The PDK used here is IHP SG13G2 with a modified .lib file: the timing, capacitance and power values were changed, while the .lef, .gds and wire RC files are unchanged. All results below are for the modified .lib, and differ from what the original PDK gives.

File: src/rtl/cla_pkg.sv
// Shared types and the second-level lookahead function for the pipelined CLA adder.
// Carries are built as sums of products, so there is no ripple from group to group.
package cla_pkg;

    localparam int GROUP_W    = 4;
    localparam int MAX_GROUPS = 32;

    typedef struct packed {
        logic g;
        logic p;
    } gp_t;

    // Carry into group k+1 is the OR of each lower generate, ANDed with every propagate
    // above it, plus cin when all propagates up to k are set.
    function automatic logic [MAX_GROUPS:0] cla_carries(input gp_t [MAX_GROUPS-1:0] gp,
                                                        input logic cin);
        logic [MAX_GROUPS:0] c;
        logic term;
        logic prop;
        c    = '0;
        c[0] = cin;
        for (int k = 0; k < MAX_GROUPS; k++) begin
            term = 1'b0;
            prop = 1'b1;
            for (int j = k; j >= 0; j--) begin
                term = term | (prop & gp[j].g);
                prop = prop & gp[j].p;
            end
            c[k+1] = term | (prop & cin);
        end
        return c;
    endfunction

endpackage

File: src/rtl/pipelined_cla_adder_if.sv
// Operand/result stream bundle for pipelined_cla_adder.
// The ovf signal exists only when CLA_OVF_EN is defined.
interface pipelined_cla_adder_if #(
    parameter int WIDTH = 32
);
    logic             in_valid;
    logic             in_ready;
    logic [WIDTH-1:0] a;
    logic [WIDTH-1:0] b;
    logic             cin;
    logic             out_valid;
    logic             out_ready;
    logic [WIDTH-1:0] sum;
    logic             cout;
`ifdef CLA_OVF_EN
    logic             ovf;
`endif

    modport master (
        output in_valid, a, b, cin, out_ready,
        input  in_ready, out_valid, sum, cout
`ifdef CLA_OVF_EN
        , input ovf
`endif
    );

    modport slave (
        input  in_valid, a, b, cin, out_ready,
        output in_ready, out_valid, sum, cout
`ifdef CLA_OVF_EN
        , output ovf
`endif
    );

endinterface

File: src/rtl/cla_group.sv
// One 4-bit lookahead group: produces p/g and group G/P from the operands (stage 1),
// and the group's sum bits from registered p/g plus its carry-in (stage 2).
module cla_group
    import cla_pkg::*;
(
    input  logic [GROUP_W-1:0] a,
    input  logic [GROUP_W-1:0] b,
    output logic [GROUP_W-1:0] p,
    output logic [GROUP_W-1:0] g,
    output gp_t                grp,
    input  logic [GROUP_W-1:0] p_r,
    input  logic [GROUP_W-1:0] g_r,
    input  logic               c_in,
    output logic [GROUP_W-1:0] s
);

    logic c1;
    logic c2;
    logic c3;

    assign p = a ^ b;
    assign g = a & b;

    assign grp.g = g[3]
                 | (p[3] & g[2])
                 | (p[3] & p[2] & g[1])
                 | (p[3] & p[2] & p[1] & g[0]);
    assign grp.p = &p;

    // In-group carries are flattened two-level terms so the group adds no serial delay.
    assign c1 = g_r[0] | (p_r[0] & c_in);
    assign c2 = g_r[1] | (p_r[1] & g_r[0]) | (p_r[1] & p_r[0] & c_in);
    assign c3 = g_r[2] | (p_r[2] & g_r[1]) | (p_r[2] & p_r[1] & g_r[0])
              | (p_r[2] & p_r[1] & p_r[0] & c_in);

    assign s = p_r ^ {c3, c2, c1, c_in};

endmodule

File: src/rtl/pipelined_cla_adder.sv
// Two-stage pipelined carry-lookahead adder with valid/ready on both sides.
// Define CLA_OVF_EN to build the registered signed-overflow output (bus.ovf).
module pipelined_cla_adder
    import cla_pkg::*;
#(
    parameter int WIDTH = 32,
    parameter int GROUP = 4
) (
    input  logic                 clk,
    input  logic                 rst_n,
    pipelined_cla_adder_if.slave bus
);

    localparam int NG = WIDTH / GROUP;

    if (GROUP != GROUP_W) begin : g_bad_group
        $error("pipelined_cla_adder: GROUP must be %0d", GROUP_W);
    end
    if ((WIDTH % GROUP) != 0 || WIDTH < GROUP || NG >= MAX_GROUPS) begin : g_bad_width
        $error("pipelined_cla_adder: WIDTH must be a multiple of GROUP and below %0d groups",
               MAX_GROUPS);
    end

    logic                     s1_valid;
    logic                     s1_cin;
    logic [WIDTH-1:0]         s1_p;
    logic [WIDTH-1:0]         s1_g;
    gp_t  [NG-1:0]            s1_gp;

    logic [WIDTH-1:0]         p_next;
    logic [WIDTH-1:0]         g_next;
    gp_t  [NG-1:0]            gp_next;
    logic [WIDTH-1:0]         sum_next;

    gp_t  [MAX_GROUPS-1:0]    gp_pad;
    logic [MAX_GROUPS:0]      c_all;
    logic [NG:0]              c_grp;
    logic [MAX_GROUPS-NG-1:0] c_pad_unused;

    logic                     out_valid_q;
    logic [WIDTH-1:0]         sum_q;
    logic                     cout_q;

    logic                     s1_en;
    logic                     s2_en;

    // Output register frees up on transfer; stage 1 can load whenever stage 2 can take its beat.
    assign s2_en = !out_valid_q || bus.out_ready;
    assign s1_en = !s1_valid || s2_en;

    assign bus.in_ready  = s1_en;
    assign bus.out_valid = out_valid_q;
    assign bus.sum       = sum_q;
    assign bus.cout      = cout_q;

    for (genvar k = 0; k < NG; k++) begin : g_grp
        cla_group u_grp (
            .a    (bus.a[k*GROUP_W +: GROUP_W]),
            .b    (bus.b[k*GROUP_W +: GROUP_W]),
            .p    (p_next[k*GROUP_W +: GROUP_W]),
            .g    (g_next[k*GROUP_W +: GROUP_W]),
            .grp  (gp_next[k]),
            .p_r  (s1_p[k*GROUP_W +: GROUP_W]),
            .g_r  (s1_g[k*GROUP_W +: GROUP_W]),
            .c_in (c_grp[k]),
            .s    (sum_next[k*GROUP_W +: GROUP_W])
        );
    end

    // Unused upper groups are zero so they neither generate nor propagate.
    always_comb begin
        gp_pad         = '0;
        gp_pad[NG-1:0] = s1_gp;
    end

    assign c_all        = cla_carries(gp_pad, s1_cin);
    assign c_grp        = c_all[NG:0];
    assign c_pad_unused = c_all[MAX_GROUPS:NG+1];

    always_ff @(posedge clk or negedge rst_n) begin
        if (!rst_n) begin
            s1_valid <= 1'b0;
            s1_cin   <= 1'b0;
            s1_p     <= '0;
            s1_g     <= '0;
            s1_gp    <= '0;
        end else if (s1_en) begin
            s1_valid <= bus.in_valid;
            if (bus.in_valid) begin
                s1_p   <= p_next;
                s1_g   <= g_next;
                s1_gp  <= gp_next;
                s1_cin <= bus.cin;
            end
        end
    end

`ifdef CLA_OVF_EN
    logic ovf_q;
    logic ovf_next;

    // Carry into the MSB is recovered from its sum and propagate bits.
    assign ovf_next = sum_next[WIDTH-1] ^ s1_p[WIDTH-1] ^ c_grp[NG];
    assign bus.ovf  = ovf_q;

    always_ff @(posedge clk or negedge rst_n) begin
        if (!rst_n) begin
            out_valid_q <= 1'b0;
            sum_q       <= '0;
            cout_q      <= 1'b0;
            ovf_q       <= 1'b0;
        end else if (s2_en) begin
            out_valid_q <= s1_valid;
            if (s1_valid) begin
                sum_q  <= sum_next;
                cout_q <= c_grp[NG];
                ovf_q  <= ovf_next;
            end
        end
    end
`else
    always_ff @(posedge clk or negedge rst_n) begin
        if (!rst_n) begin
            out_valid_q <= 1'b0;
            sum_q       <= '0;
            cout_q      <= 1'b0;
        end else if (s2_en) begin
            out_valid_q <= s1_valid;
            if (s1_valid) begin
                sum_q  <= sum_next;
                cout_q <= c_grp[NG];
            end
        end
    end
`endif

endmodule

File: src/flat_wrapper.sv
// flat-port wrapper written by rule: the top's interface ports become plain ports
module pipelined_cla_adder_flat import cla_pkg::*;
#(
    parameter int WIDTH = 32,
    parameter int GROUP = 4
)
  (clk, rst_n, bus_in_valid, bus_a, bus_b, bus_cin, bus_out_ready, bus_in_ready, bus_out_valid, bus_sum, bus_cout);
  pipelined_cla_adder_if #(.WIDTH(WIDTH)) bus_i ();
  input  logic clk;
  input  logic rst_n;
  input wire logic [$bits(bus_i.in_valid)-1:0] bus_in_valid;
  input wire logic [$bits(bus_i.a)-1:0] bus_a;
  input wire logic [$bits(bus_i.b)-1:0] bus_b;
  input wire logic [$bits(bus_i.cin)-1:0] bus_cin;
  input wire logic [$bits(bus_i.out_ready)-1:0] bus_out_ready;
  output wire logic [$bits(bus_i.in_ready)-1:0] bus_in_ready;
  output wire logic [$bits(bus_i.out_valid)-1:0] bus_out_valid;
  output wire logic [$bits(bus_i.sum)-1:0] bus_sum;
  output wire logic [$bits(bus_i.cout)-1:0] bus_cout;
  assign bus_i.in_valid = bus_in_valid;
  assign bus_i.a = bus_a;
  assign bus_i.b = bus_b;
  assign bus_i.cin = bus_cin;
  assign bus_i.out_ready = bus_out_ready;
  assign bus_in_ready = bus_i.in_ready;
  assign bus_out_valid = bus_i.out_valid;
  assign bus_sum = bus_i.sum;
  assign bus_cout = bus_i.cout;
  pipelined_cla_adder #(.WIDTH(WIDTH), .GROUP(GROUP)) u_core (.clk(clk), .rst_n(rst_n), .bus(bus_i));
endmodule
File: config.mk
export PLATFORM = ihp-sg13g2
export DESIGN_NAME = pipelined_cla_adder_flat
export DESIGN_NICKNAME = d
export VERILOG_FILES = /design/src/rtl/cla_pkg.sv /design/src/rtl/pipelined_cla_adder_if.sv /design/src/rtl/cla_group.sv /design/src/rtl/pipelined_cla_adder.sv /design/src/flat_wrapper.sv
export SDC_FILE = /design/constraint.sdc
export NUM_CORES = 1
export LEC_CHECK = 0
export ABC_AREA = 1
export BUFFER_PORTS_ARGS = -buffer_cell sg13g2_buf_2
export CELL_PAD_IN_SITES_DETAIL_PLACEMENT = 1
export CELL_PAD_IN_SITES_GLOBAL_PLACEMENT = 2
export CORE_MARGIN = 20
export CORE_UTILIZATION = 33
export DETAILED_ROUTE_END_ITERATION = 6
export LIB_FILES = /design/modified/sg13g2_stdcell_typ_1p20V_25C.lib
export PLACE_DENSITY = 0.81
export SLEW_MARGIN = 20
export SYNTH_ARGS = -nofsm -noshare
export SYNTH_HDL_FRONTEND = slang
export SYNTH_SLANG_ARGS = --single-unit
File: constraint.sdc
create_clock -name clk -period 1.1 [get_ports clk]
set_input_delay 0.11 -clock clk [delete_from_list [all_inputs] [get_ports clk]]
set_output_delay 0.11 -clock clk [all_outputs]
set_load 0.01 [all_outputs]
File: ihp-sg13g2_excerpts/config.mk
# From ihp-sg13g2/config.mk (excerpt)
# A value set with ?= is a default, which the design's own settings replace.
export DONT_USE_CELLS += \
sg13g2_lgcp_1 \
sg13g2_sighold \
sg13g2_slgcp_1 \
sg13g2_dfrbp_2
export IO_PLACER_V ?= Metal2
export IO_PLACER_H ?= Metal3
export MIN_ROUTING_LAYER    ?= Metal2
export MAX_ROUTING_LAYER    ?= Metal5
File: ihp-sg13g2_excerpts/tech.lef
# From ihp-sg13g2/lef/sg13g2_tech.lef (excerpt)
LAYER Metal1
  TYPE ROUTING ;
  DIRECTION HORIZONTAL ;
  PITCH 0.42 ;
  WIDTH 0.16 ;
END Metal1
LAYER Metal2
  TYPE ROUTING ;
  DIRECTION VERTICAL ;
  PITCH 0.48 ;
  WIDTH 0.20 ;
END Metal2
LAYER Metal3
  TYPE ROUTING ;
  DIRECTION HORIZONTAL ;
  PITCH 0.42 ;
  WIDTH 0.20 ;
END Metal3
LAYER Metal4
  TYPE ROUTING ;
  DIRECTION VERTICAL ;
  PITCH 0.48 ;
  WIDTH 0.20 ;
END Metal4
LAYER Metal5
  TYPE ROUTING ;
  DIRECTION HORIZONTAL ;
  PITCH 0.42 ;
  WIDTH 0.20 ;
END Metal5
# From ihp-sg13g2/lef/sg13g2_stdcell.lef (excerpt)
SITE CoreSite
  CLASS CORE ;
  SIZE 0.48 BY 3.78 ;
END CoreSite
File: ihp-sg13g2_excerpts/setRC.tcl
# From ihp-sg13g2/setRC.tcl (excerpt)
# kohm/um and pF/um, for estimates until the routed wires are extracted.
set_layer_rc -layer Metal2 -resistance 2.53519E-03 -capacitance 1.69121E-04
set_layer_rc -layer Metal3 -resistance 1.54329E-03 -capacitance 1.82832E-04
set_layer_rc -layer Metal4 -resistance 6.31424E-04 -capacitance 1.66454E-04
set_layer_rc -layer Metal5 -resistance 6.84051E-04 -capacitance 8.57431E-05
set_wire_rc -signal -resistance 2.07259E-03 -capacitance 1.73072E-04
set_wire_rc -clock -resistance 2.48603E-03 -capacitance 1.44812E-04
File: ihp-sg13g2_excerpts/modified/cells.lib
/* Modified .lib (not the original IHP SG13G2 values) */
/* Excerpt of the modified library that the flow read. It holds, for a selection of cell families,
   the type with the most instances after synthesis of run 1. It also covers part of the worst setup
   path after layout of run 1. Some of that path's arcs have their delay table, with only the index
   points near the path's slews and loads. The other tables are samples, cut to their first index
   points. Everything else is left out. */
/* /design/modified/sg13g2_stdcell_typ_1p20V_25C.lib (modified) */
library (sg13g2_stdcell_typ_1p20V_25C) {
  delay_model : table_lookup;
  capacitive_load_unit (1,pf);
  leakage_power_unit : "1pW";
  time_unit : "1ns";
  voltage_unit : "1V";
  nom_voltage : 1.2;
  power_lut_template (POWER_7x7ds1) {
    variable_1 : input_transition_time;
    variable_2 : total_output_net_capacitance;
  }
  lu_table_template (TIMING_DELAY_7x7ds1) {
    variable_1 : input_net_transition;
    variable_2 : total_output_net_capacitance;
  }
  power_lut_template (passive_POWER_7x1ds1) {
    variable_1 : input_transition_time;
  }
  cell (sg13g2_a21oi_1) {
    area : 9.072;
    cell_leakage_power : 100.74;
    pin (Y) {
      direction : "output";
      function : "!((A1*A2)+B1)";
      timing () {
        related_pin : "A1";
        timing_sense : negative_unate;
        timing_type : combinational;
        cell_rise (TIMING_DELAY_7x7ds1) {
          index_1 ("0.0186, 0.0966");
          index_2 ("0.001, 0.0234, 0.039");
          values ( \
            "0.0450338, 0.171555, 0.257987", \
            "0.0697419, 0.202716, 0.289554" \
          );
        }
      }
    }
    pin (A1) {
      direction : "input";
      capacitance : 0.00280295;
    }
    pin (A2) {
      direction : "input";
      capacitance : 0.00283603;
    }
    pin (B1) {
      direction : "input";
      capacitance : 0.00267681;
    }
  }
  cell (sg13g2_and2_1) {
    area : 9.072;
    cell_leakage_power : 68.805;
    pin (X) {
      direction : "output";
      function : "(A*B)";
      timing () {
        related_pin : "A";
        timing_sense : positive_unate;
        timing_type : combinational;
        cell_rise (TIMING_DELAY_7x7ds1) {
          index_1 ("0.0186, 0.0966, 0.174");
          index_2 ("0.001, 0.0234");
          values ( \
            "0.0563529, 0.11482", \
            "0.0837141, 0.143008", \
            "0.101669, 0.161666" \
          );
        }
      }
    }
    pin (A) {
      direction : "input";
      capacitance : 0.00292394;
    }
    pin (B) {
      direction : "input";
      capacitance : 0.00291654;
    }
  }
  cell (sg13g2_buf_1) {
    area : 7.2576;
    cell_leakage_power : 69.4997;
    pin (X) {
      direction : "output";
      function : "A";
      timing () {
        related_pin : "A";
        timing_sense : positive_unate;
        timing_type : combinational;
        cell_rise (TIMING_DELAY_7x7ds1) {
          index_1 ("0.0186, 0.0966, 0.174");
          index_2 ("0.001, 0.0234, 0.039");
          values ( \
            "0.0352876, 0.0818736, 0.112813", \
            "0.0589118, 0.105952, 0.136941", \
            "0.0736895, 0.121253, 0.152184" \
          );
        }
      }
    }
    pin (A) {
      direction : "input";
      capacitance : 0.00251236;
    }
  }
  cell (sg13g2_dfrbpq_1) {
    area : 48.9888;
    cell_leakage_power : 219.522;
    pin (Q) {
      direction : "output";
      function : "IQ";
    }
    pin (CLK) {
      direction : "input";
      capacitance : 0.0026312;
      internal_power () {
        rise_power (passive_POWER_7x1ds1) {
          index_1 ("0.0186, 0.0966");
          values ( \
            "0.0197738, 0.0190823" \
          );
        }
      }
    }
    pin (D) {
      direction : "input";
      capacitance : 0.00134864;
    }
    pin (RESET_B) {
      direction : "input";
      capacitance : 0.00483233;
    }
    ff (IQ,IQN) {
      clear : "RESET_B'";
      clocked_on : "CLK";
      next_state : "D";
    }
  }
  cell (sg13g2_dfrbpq_2) {
    area : 50.8032;
    pin (Q) {
      direction : "output";
      function : "IQ";
      timing () {
        related_pin : "CLK";
        timing_sense : non_unate;
        timing_type : rising_edge;
        cell_fall (TIMING_DELAY_7x7ds1) {
          index_1 ("0.0186, 0.0966");
          index_2 ("0.001, 0.0468");
          values ( \
            "0.116757, 0.160418", \
            "0.143061, 0.186672" \
          );
        }
      }
    }
    pin (CLK) {
      direction : "input";
      capacitance : 0.00264011;
    }
    pin (D) {
      direction : "input";
      capacitance : 0.00135212;
    }
    pin (RESET_B) {
      direction : "input";
      capacitance : 0.00487418;
    }
    ff (IQ,IQN) {
      clear : "RESET_B'";
      clocked_on : "CLK";
      next_state : "D";
    }
  }
  cell (sg13g2_inv_1) {
    area : 5.4432;
    cell_leakage_power : 30.8716;
    pin (Y) {
      direction : "output";
      function : "!(A)";
      timing () {
        related_pin : "A";
        timing_sense : negative_unate;
        timing_type : combinational;
        cell_rise (TIMING_DELAY_7x7ds1) {
          index_1 ("0.0186, 0.0966");
          index_2 ("0.001, 0.0234");
          values ( \
            "0.0150122, 0.0619747", \
            "0.0290784, 0.0929867" \
          );
        }
      }
    }
    pin (A) {
      direction : "input";
      capacitance : 0.00295347;
    }
  }
  cell (sg13g2_mux2_1) {
    area : 18.144;
    cell_leakage_power : 133.023;
    pin (X) {
      direction : "output";
      function : "(!S*A0)+(S*A1)";
      timing () {
        related_pin : "A0";
        timing_sense : positive_unate;
        timing_type : combinational;
        cell_rise (TIMING_DELAY_7x7ds1) {
          index_1 ("0.0186, 0.0966, 0.174");
          index_2 ("0.001, 0.0234, 0.039");
          values ( \
            "0.0754296, 0.142855, 0.185236", \
            "0.109336, 0.177079, 0.219553", \
            "0.13241, 0.201005, 0.243615" \
          );
        }
      }
    }
    pin (A0) {
      direction : "input";
      capacitance : 0.00328105;
    }
    pin (A1) {
      direction : "input";
      capacitance : 0.00340384;
    }
    pin (S) {
      direction : "input";
      capacitance : 0.00595937;
    }
  }
  cell (sg13g2_nand2_1) {
    area : 7.2576;
    cell_leakage_power : 41.4353;
    pin (Y) {
      direction : "output";
      function : "!(A*B)";
      timing () {
        related_pin : "A";
        timing_sense : negative_unate;
        timing_type : combinational;
        cell_rise (TIMING_DELAY_7x7ds1) {
          index_1 ("0.0186, 0.0966, 0.174");
          index_2 ("0.001, 0.0234, 0.039");
          values ( \
            "0.0209006, 0.0799115, 0.119688", \
            "0.0402092, 0.119152, 0.160348", \
            "0.049845, 0.150243, 0.196359" \
          );
        }
      }
      internal_power () {
        related_pin : "B";
        rise_power (POWER_7x7ds1) {
          index_1 ("0.0186, 0.0966");
          index_2 ("0.001, 0.0234, 0.039");
          values ( \
            "0.00235932, 0.00253777, 0.00250792", \
            "0.00217481, 0.00237313, 0.00237941" \
          );
        }
      }
    }
    pin (A) {
      direction : "input";
      capacitance : 0.00294365;
    }
    pin (B) {
      direction : "input";
      capacitance : 0.00303768;
    }
  }
  cell (sg13g2_nand2_2) {
    area : 10.8864;
    pin (Y) {
      direction : "output";
      function : "!(A*B)";
      timing () {
        related_pin : "A";
        timing_sense : negative_unate;
        timing_type : combinational;
        cell_rise (TIMING_DELAY_7x7ds1) {
          index_1 ("0.0186, 0.0966, 0.174");
          index_2 ("0.001, 0.0468, 0.078");
          values ( \
            "0.0188092, 0.0797577, 0.119661", \
            "0.0358541, 0.119004, 0.160292", \
            "0.0440899, 0.149926, 0.196101" \
          );
        }
        cell_fall (TIMING_DELAY_7x7ds1) {
          index_1 ("0.0186, 0.0966");
          index_2 ("0.001, 0.0468, 0.078");
          values ( \
            "0.0255383, 0.118208, 0.179386", \
            "0.0447711, 0.156294, 0.218216" \
          );
        }
      }
    }
    pin (A) {
      direction : "input";
      capacitance : 0.00570345;
    }
    pin (B) {
      direction : "input";
      capacitance : 0.00582739;
    }
  }
  cell (sg13g2_nor2_1) {
    area : 7.2576;
    cell_leakage_power : 48.0956;
    pin (Y) {
      direction : "output";
      function : "!(A+B)";
      timing () {
        related_pin : "A";
        timing_sense : negative_unate;
        timing_type : combinational;
        cell_rise (TIMING_DELAY_7x7ds1) {
          index_1 ("0.0186, 0.0966, 0.174");
          index_2 ("0.001, 0.0234, 0.039");
          values ( \
            "0.0524349, 0.216146, 0.32837", \
            "0.0820133, 0.25505, 0.367651", \
            "0.098085, 0.288995, 0.403033" \
          );
        }
      }
    }
    pin (A) {
      direction : "input";
      capacitance : 0.00288865;
    }
    pin (B) {
      direction : "input";
      capacitance : 0.00277311;
    }
  }
  cell (sg13g2_o21ai_1) {
    area : 9.072;
    cell_leakage_power : 78.5168;
    pin (Y) {
      direction : "output";
      function : "!((A1+A2)*B1)";
      timing () {
        related_pin : "A1";
        timing_sense : negative_unate;
        timing_type : combinational;
        cell_rise (TIMING_DELAY_7x7ds1) {
          index_1 ("0.0186, 0.0966");
          index_2 ("0.001, 0.0234, 0.039");
          values ( \
            "0.0521364, 0.174429, 0.258168", \
            "0.0743717, 0.199705, 0.283664" \
          );
        }
      }
      internal_power () {
        related_pin : "B1";
        rise_power (POWER_7x7ds1) {
          index_1 ("0.0186, 0.0966");
          index_2 ("0.001, 0.0234");
          values ( \
            "0.00167436, 0.0021821", \
            "0.00152273, 0.00194875" \
          );
        }
      }
    }
    pin (A1) {
      direction : "input";
      capacitance : 0.00374242;
    }
    pin (A2) {
      direction : "input";
      capacitance : 0.00370807;
    }
    pin (B1) {
      direction : "input";
      capacitance : 0.00356269;
    }
  }
  cell (sg13g2_or2_1) {
    area : 9.072;
    cell_leakage_power : 54.0006;
    pin (X) {
      direction : "output";
      function : "(A+B)";
      timing () {
        related_pin : "A";
        timing_sense : positive_unate;
        timing_type : combinational;
        cell_rise (TIMING_DELAY_7x7ds1) {
          index_1 ("0.0186, 0.0966, 0.174");
          index_2 ("0.001, 0.0234, 0.039");
          values ( \
            "0.0445297, 0.0966494, 0.130961", \
            "0.073889, 0.126422, 0.160776", \
            "0.0928226, 0.146043, 0.180364" \
          );
        }
      }
    }
    pin (A) {
      direction : "input";
      capacitance : 0.00227125;
    }
    pin (B) {
      direction : "input";
      capacitance : 0.00211335;
    }
  }
  cell (sg13g2_xnor2_1) {
    area : 14.5152;
    cell_leakage_power : 173.343;
    pin (Y) {
      direction : "output";
      function : "!(A^B)";
      timing () {
        related_pin : "A";
        timing_sense : non_unate;
        timing_type : combinational;
        cell_rise (TIMING_DELAY_7x7ds1) {
          index_1 ("0.0186, 0.0966");
          index_2 ("0.001, 0.0234, 0.039");
          values ( \
            "0.0484125, 0.165909, 0.245949", \
            "0.0729246, 0.194539, 0.274902" \
          );
        }
      }
    }
    pin (A) {
      direction : "input";
      capacitance : 0.00640884;
    }
    pin (B) {
      direction : "input";
      capacitance : 0.00580067;
    }
  }
}
The following results are with the modified .lib, not the original.
# The excerpt's cells in the synthesized netlist of run 1
synth_cell_usage:
  columns: ["lib_cell", "n", "total_area_um2"]
  rows:
  - ["dfrbpq_1", 108, 5290.8]
  - ["o21ai_1", 88, 798.3]
  - ["nand2_1", 84, 609.6]
  - ["inv_1", 63, 342.9]
  - ["xnor2_1", 24, 348.4]
  - ["mux2_1", 20, 362.9]
  - ["nand2_2", 20, 217.7]
  - ["a21oi_1", 18, 163.3]
  - ["buf_1", 17, 123.4]
  - ["and2_1", 8, 72.6]
  - ["or2_1", 8, 72.6]
  - ["nor2_1", 4, 29.0]
  - ["other types (9)", 89, 1034.0]
  - ["all cells", 551, 9465.5]

# Slew, load and delay along the final worst setup path of run 1
# With extracted wires. A load is pins plus wire; the timer also models wire resistance, so a delay can differ from the table's value at that load.
layout_path_start:
  path_type: "flip-flop to flip-flop"
  launch_clk_at_ns: 0.2110
layout_arcs:
  columns: ["lib_cell", "arc", "edges", "input_wire_delay_ns", "input_transition_ns", "load_cap_pF", "arc_delay_ns"]
  rows:
  - ["dfrbpq_2", "CLK -> Q", "rise -> fall", 0.0000, 0.0188, 0.0100, 0.1254]
  - ["nand2_2", "B -> Y", "fall -> rise", 0.0001, 0.0204, 0.0105, 0.0357]
  - ["nand2_2", "A -> Y", "rise -> fall", 0.0001, 0.0310, 0.0108, 0.0490]
  - ["nand2_2", "A -> Y", "fall -> rise", 0.0001, 0.0410, 0.0102, 0.0372]
  - ["nand2_2", "A -> Y", "rise -> fall", 0.0001, 0.0320, 0.0115, 0.0509]
  - ["nand2_2", "A -> Y", "fall -> rise", 0.0001, 0.0430, 0.0065, 0.0323]
  - ["nand2_2", "A -> Y", "rise -> fall", 0.0000, 0.0262, 0.0145, 0.0552]
  - ["nand2_2", "A -> Y", "fall -> rise", 0.0002, 0.0505, 0.0062, 0.0338]
  - ["nand2_2", "A -> Y", "rise -> fall", 0.0000, 0.0261, 0.0095, 0.0450]
  - ["nand2_2", "A -> Y", "fall -> rise", 0.0001, 0.0371, 0.0072, 0.0318]
  - ["nand2_2", "A -> Y", "rise -> fall", 0.0001, 0.0278, 0.0117, 0.0498]
  - ["nand2_2", "A -> Y", "fall -> rise", 0.0001, 0.0434, 0.0090, 0.0360]
  - ["nand2_2", "A -> Y", "rise -> fall", 0.0001, 0.0300, 0.0169, 0.0612]
  - ["nand2_2", "A -> Y", "fall -> rise", 0.0004, 0.0564, 0.0065, 0.0356]
  - ["nand2_2", "A -> Y", "rise -> fall", 0.0000, 0.0276, 0.0104, 0.0472]
  - ["nand2_2", "A -> Y", "fall -> rise", 0.0001, 0.0398, 0.0067, 0.0318]
  - ["nand2_2", "A -> Y", "rise -> fall", 0.0000, 0.0304, 0.0091, 0.0454]
  - ["nand2_2", "A -> Y", "fall -> rise", 0.0000, 0.0367, 0.0068, 0.0312]
  - ["nand2_2", "A -> Y", "rise -> fall", 0.0000, 0.0292, 0.0091, 0.0449]
  - ["nand2_2", "A -> Y", "fall -> rise", 0.0000, 0.0364, 0.0101, 0.0358]
  - ["nand2_2", "A -> Y", "rise -> fall", 0.0000, 0.0350, 0.0066, 0.0413]
  - ["nand2_2", "A -> Y", "fall -> rise", 0.0001, 0.0313, 0.0066, 0.0294]
  - ["nand3_1", "A -> Y", "rise -> fall", 0.0001, 0.0260, 0.0067, 0.0746]
  - ["nand2_1", "A -> Y", "fall -> rise", 0.0001, 0.0732, 0.0023, 0.0385]
layout_capture:
  arrival_ns: 1.3122
  t_required_ns: 1.2312
  setup_slack_ns: -0.0810

The following results are with the modified .lib, not the original.
==> flow_summary_export.csv, run 1 <==
group,metric,value,unit
floorplan,die-area,43800,um^2
yosys,ys_ff_latch,108,
floorplan,die-width,209,um
floorplan,io_pins,104,
yosys,synthDistinctLibCells,21,
global_route,grt_use_total,0.0616,
placement,port_buffers,103,
placement,gp_congestion,0.531,
yosys,syn-num-nets,620,
detailed_routing,drt_first_iter_violations,138,
layout,layout.nets,818,
sta,rsz0062_at_grt,"yes",
sta,setup_violations,8,
layout,final_common_cell,"buf_2",
yosys,synth_area,9470,um^2
global_route,grt_pass1_wl,31100,um
floorplan,tapCellCount,0,
placement,dp_hpwl,15700,um
sta,setup_tns,-0.433,ns
cts,cts_sinks,108,
yosys,synth_cells,551,
floorplan,row_count,44,
worst_setup_path,reg2reg_from,"u_core.s1_cin$_DFFE_PN0P_",
detailed_routing,wl_per_cell,26.3,um
worst_setup_path,critical_path.n_buffers_inverters,0,
yosys,ys_warn_count,1,
worst_setup_path,cp_num_cells,23,
sta,min_period,1.18,ns
cts,cts_tree,"done",
sta,post-route-period-util,1.07,
layout,insertedDiodeCount,0,
outcome,violations,"fanout limit, setup timing",
yosys,synth_top_area_cell,"dfrbpq_1",
worst_setup_path,cp-end-kind,"flop",
layout,area_growth,25.2,%
detailed_routing,drt_wl_total,19800,um
layout,drive_above_1_share,0.222,
yosys,syn_avg_cell_area,17.2,um^2
cts,cts_buffers,17,
sta,hold_viol,0,
cts,cts_buffer_depth,2,
worst_setup_path,regToRegSetupSlack,-0.08,ns
worst_setup_path,crit_arrival,1.31,ns
detailed_routing,route.detailed.drc,0,
placement,place_area,10900,um^2
yosys,synth_area_leaders,"dfrbpq_1 (56%), o21ai_1 (8.4%), nand2_1 (6.4%), mux2_1 (3.8%), xnor2_1 (3.7%)",
power,peakVddDrop,45400,uV
yosys,seq_area_frac_synth,0.559,
cts,cts-root-buf,"buf_8",
cts,h-tree-depth,4,
detailed_routing,vias_per_cell,5.70,
worst_setup_path,path_max_fanout,3,
power,p_per_area,1620,nW/um^2
layout,final_area,11900,um^2
sta,final_max_slew_viol_count,0,
global_route,grt_overflow_total,0,
job,maxCapViolCount,0,
sta,worst_slew_margin_rel,0.932,
worst_setup_path,slowest_stage,"dfrbpq_2",
cts,clk_pin_slew,0.02,ns
layout,final_cell_mix,"buf_2 (116), dfrbpq_1 (106), o21ai_1 (88)",
worst_setup_path,crit_path_start,"u_core.s1_cin$_DFFE_PN0P_",
floorplan,dieHeight,209,um
worst_setup_path,ff2ff_path_depth,23,
worst_setup_path,start_kind,"flop",
detailed_routing,drtAntennaViolNets,0,
cts,clock_latency,0.21,ns
outcome,status,"finished, violations left",
floorplan,core-area,28100,um^2
worst_hold_path,hp-start,"bus_a[17]",
worst_setup_path,critPathMaxStageDelay,0.13,ns
global_route,grt_max_degree,17,
yosys,yosys.area.top_type_share,0.559,
worst_setup_path,path_cells,"nand2_2 -> nand2_2 -> nand2_2 -> nand2_2 -> nand2_2 -> nand2_2 -> nand2_2 -> nand2_2 -> nand2_2 -> nand2_2 -> nand2_2 -> nand2_2 -> nand2_2 -> nand2_2 -> nand2_2 -> nand2_2 -> nand2_2 -> nand2_2 -> nand2_2 -> nand2_2 -> nand2_2 -> nand3_1 -> nand2_1",
sta,layout_setup_ws,-0.0810,ns
worst_hold_path,holdPathStages,3,
sta,drv_fanout,1,
floorplan,initial_core_util,0.337,
worst_hold_path,hold_class,"in2reg",
worst_setup_path,worstSetupPathType,"reg2reg",
detailed_routing,via_count,4284,
layout,fillers,1967,
detailed_routing,dr.pass1.iters,4,
worst_setup_path,crit_required,1.23,ns
sta,fmax,847,MHz
global_route,first_global_vias,4736,
worst_setup_path,crit_family,"simple AND/OR/NAND/NOR gates",
sta,finClkSkew,0.00331,ns
power,p_leak,494,nW
sta,worstMarginPinSlew,0.170,ns
global_route,antenna_found_initial,0,
worst_setup_path,cp_common_cell,"nand2_2",
[cell usage after synthesis]
master and n:
a22oi_1 6, nand3_1 19, nand4_1 14, or2_1 8, a21o_1 12, and2_1 8, a21oi_2 1, buf_1 17
inv_1 63, xnor2_1 24, inv_2 1, nor2_1 4, o21ai_1 88, a21oi_1 18, xor2_1 21, dfrbpq_1 108
mux2_1 20, nand2b_1 7, nand2_2 20, nand3b_1 8, nand2_1 84
[path summary, 6_finish.rpt]
| kind | end |
|---|---|
| worst max-delay path | u_core.bus.sum[31]$_DFFE_PN0P_ |
| worst min-delay path | u_core.s1_g[17]$_DFFE_PN0P_ |
| worst max register to register | u_core.bus.sum[31]$_DFFE_PN0P_ |
| worst min register to register | u_core.s1_g[20]$_DFFE_PN0P_ |
| max in group asynchronous | u_core.gp_pad[2]$_DFFE_PN0P_ |
| min in group asynchronous | u_core.s1_p[1]$_DFFE_PN0P_ |
[cell type report]
class	count	area (um^2)	area share
timing repair buffer	196	1690	0.143
sequential	108	5290	0.447
clock buffer	21	786	0.0663
multi-input combinational	362	3730	0.315
inverter	64	350	0.0295
[stage by stage]
stage	total power, mW	utilization	setup WS (ns)	cells	hold WS, ns
3_5_place_dp	14.5	0.386	-0.110	706	0.202
4_1_cts	19.3	0.421	-0.103	750	0.0189
6_report	19.2	0.422	-0.0810	751	0.0405
3_3_place_gp	14.4	0.386	-0.0814	706	0.200
2_1_floorplan	13.2	-	-0.0441	551	0.178
5_1_grt	19.7	0.422	-0.198	751	0.0227
[state kept, by name, indices dropped and copies added (netlist names)]
register / count
u_core.s1_cin: 1
u_core.bus.sum: 32
u_core.s1_g: 24
u_core.bus.out_valid: 1
u_core.s1_p: 32
u_core.gp_pad: 16
u_core.bus.cout: 1
u_core.s1_valid: 1
[power by group]
group | switching [mW] | internal, mW
Clock | 1.14 | 3.50
Sequential | 0.346 | 11.6
Combinational | 1.16 | 1.42
Total | 2.64 | 16.5
[worst register-to-register path: stages, from the launching register on]
cell and delay (ns):
dfrbpq_2 0.13, nand2_2 0.04, nand2_2 0.05, nand2_2 0.04, nand2_2 0.05, nand2_2 0.03, nand2_2 0.06, nand2_2 0.03
nand2_2 0.05, nand2_2 0.03, nand2_2 0.05, nand2_2 0.04, nand2_2 0.06, nand2_2 0.04, nand2_2 0.05, nand2_2 0.03
nand2_2 0.05, nand2_2 0.03, nand2_2 0.04, nand2_2 0.04, nand2_2 0.04, nand2_2 0.03, nand3_1 0.07, nand2_1 0.04
[metal layers]
layer,wire [um],GRT usage
Metal5,0,0
Metal2,11400,0.159
Metal3,8290,0.0944
Metal4,42,0
[repair_timing]
| action | in CTS | in global routing |
|---|---|---|
| hold buffers | 0 | 0 |
| pin swaps | 8 | 11 |
| gates resized for setup | 4 | 6 |
| setup endpoints to repair | 8 | 15 |
| setup buffers | 26 | 6 |
[cell families after synthesis]
group	after synthesis	share of synthesized area
simple gates	172	0.158
compound gates	125	0.126
buf+inv	81	0.0500
mux	20	0.0383
xor+xnor	45	0.0690
flops	108	0.559
Power figures use the tool's default switching activity.
==> run 2, diff against run 1 <==
Settings changed: CAP_MARGIN set to 20, REMOVE_ABC_BUFFERS set to 1.
The following results are with the modified .lib, not the original.
==> run 2 against run 1 <==
Against the previous run: the run still ends with fanout limit, setup timing unresolved; clock skew grew 0.012 ns; final area grew 2.1%; die area is the same; worst setup slack lost 0.050 ns; worst hold slack lost 0.0066 ns; cell count grew 3.3%; fmax shrank 4.1%; total power grew 0.68%; via count grew 1.1%; first-iteration DRC count grew 9.4%; largest cell class unchanged; largest power group unchanged.
==> flow_summary_export.csv, run 2 (synthesized netlist as in run 1, its figures left out) <==
group,metric,value,unit
outcome,status,"finished, violations left",
outcome,violations,"fanout limit, setup timing",
global_route,grt_pass1_wl,32700,um
floorplan,die-width,209,um
layout,final_cell_mix,"buf_2 (123), dfrbpq_1 (107), buf_1 (94)",
global_route,grt_use_total,0.0651,
floorplan,tapCellCount,0,
power,p_leak,489,nW
layout,fin_util,0.431,
cts,cts_sinks,108,
worst_setup_path,crit_required,1.22,ns
sta,min_period,1.23,ns
layout,drive_above_1_share,0.233,
cts,h-tree-depth,4,
cts,clock_latency,0.22,ns
sta,rsz0062_at_grt,"yes",
global_route,grt_max_degree,17,
floorplan,die-area,43800,um^2
floorplan,initial_core_util,0.337,
floorplan,io_pins,104,
sta,fmax,812,MHz
detailed_routing,drt_first_iter_violations,151,
worst_setup_path,path_max_fanout,3,
sta,final_max_slew_viol_count,0,
sta,worst_slew_margin_rel,0.937,
global_route,grt_overflow_total,0,
placement,dp_hpwl,16100,um
worst_setup_path,worstSetupPathType,"reg2reg",
cts,clk_pin_slew,0.02,ns
sta,post-route-period-util,1.12,
cts,cts-root-buf,"buf_8",
placement,port_buffers,103,
job,maxCapViolCount,0,
sta,layout_setup_ws,-0.131,ns
global_route,first_global_vias,4841,
layout,insertedDiodeCount,0,
sta,worstMarginPinSlew,0.159,ns
floorplan,dieHeight,209,um
layout,final_common_cell,"buf_2",
power,peakVddDrop,21000,uV
layout,layout.nets,843,
floorplan,core-area,28100,um^2
detailed_routing,wl_metal3,8100,um
detailed_routing,route.detailed.drc,0,
global_route,antenna_found_initial,0,
layout,area_growth,27.9,%
placement,post-place-ws,-0.168,ns
power,p_per_area,1590,nW/um^2
sta,setup_tns,-0.615,ns
placement,gp_congestion,0.523,
detailed_routing,vias_per_cell,5.58,
detailed_routing,wl_per_cell,26.3,um
detailed_routing,metal2_length,12300,um
sta,hold_viol,0,
floorplan,row_count,44,
detailed_routing,drtAntennaViolNets,0,
worst_setup_path,crit_arrival,1.35,ns
sta,finClkSkew,0.0150,ns
cts,cts_buffers,17,
sta,setup_violations,11,
sta,drv_fanout,1,
worst_hold_path,hold_class,"in2reg",
worst_setup_path,cp-end-kind,"flop",
cts,cts_buffer_depth,2,
detailed_routing,via_count,4329,
detailed_routing,drt_wl_total,20400,um
worst_setup_path,regToRegSetupSlack,-0.13,ns
detailed_routing,dr_wl_metal4,70,um
worst_setup_path,start_kind,"flop",
detailed_routing,dr.pass1.iters,4,
cts,cts_tree,"done",
[run 2: layout make-up]
class / instances / area (um^2)
flip-flops and latches: 108 / 5290
inverters: 64 / 350
repair buffers: 221 / 1920
multi-input cells: 362 / 3760
fillers: 1942 / 16000
clock buffers: 21 / 786
[run 2: timing repair]
action,CTS,global route
hold endpoints to repair,0,1
gates resized for setup,10,11
setup endpoints to repair,9,19
hold buffers,0,2
pin swaps,8,27
setup buffers,61,10
[run 2: worst max-delay path, cell delays in order, from the launching register on]
cell      delay, ns
dfrbpq_2       0.13
nand2_2        0.04
nand2_2        0.05
nand2_2        0.04
nand2_2        0.05
nand2_2        0.03
nand2_2        0.06
nand2_2        0.04
nand2_2        0.05
nand2_2        0.03
nand2_2        0.05
nand2_2        0.03
nand2_2        0.07
nand2_2        0.04
nand2_2        0.05
nand2_2        0.03
nand2_2        0.05
nand2_2        0.03
nand2_2        0.05
buf_2          0.06
xnor2_1        0.08
o21ai_1        0.08
[run 2: where the power goes]
group / switching (mW) / internal, mW
combinational: 1.20 / 1.51
clock: 1.13 / 3.50
sequential: 0.353 / 11.6
total: 2.69 / 16.6
[run 2: final timing paths]
kind,start,to,depth (start not counted)
setup reg to reg,u_core.s1_cin$_DFFE_PN0P_,u_core.bus.sum[30]$_DFFE_PN0P_,21
hold reg to reg,u_core.s1_g[20]$_DFFE_PN0P_,u_core.s1_g[20]$_DFFE_PN0P_,2
min in group asynchronous,rst_n,u_core.s1_p[15]$_DFFE_PN0P_,1
setup / recovery,u_core.s1_cin$_DFFE_PN0P_,u_core.bus.sum[30]$_DFFE_PN0P_,21
hold / removal,bus_a[9],u_core.s1_g[9]$_DFFE_PN0P_,3
max in group asynchronous,rst_n,u_core.s1_p[25]$_DFFE_PN0P_,4
[run 2: metrics by stage]
stage / hold slack, ns / total power, mW / std cells / cell area [um^2]
floorplan: 0.178 / 13.2 / 534 / 9340
global placement: 0.200 / 14.4 / 712 / 10900
detailed placement: 0.203 / 14.5 / 712 / 10900
CTS: 0.0181 / 19.4 / 792 / 12200
global route: 0.00000941 / 19.9 / 776 / 12100
finish: 0.0339 / 19.3 / 776 / 12100
[run 2: routing by layer]
| layer | vias to the layer above | global-route usage | share of wire |
|---|---|---|---|
| Metal5 | - | 0 | 0 |
| Metal1 | 2357 | - | - |
| Metal4 | 0 | 0 | 0.0034 |
| Metal3 | 21 | 0.0909 | 0.40 |
| Metal2 | 1951 | 0.180 | 0.60 |
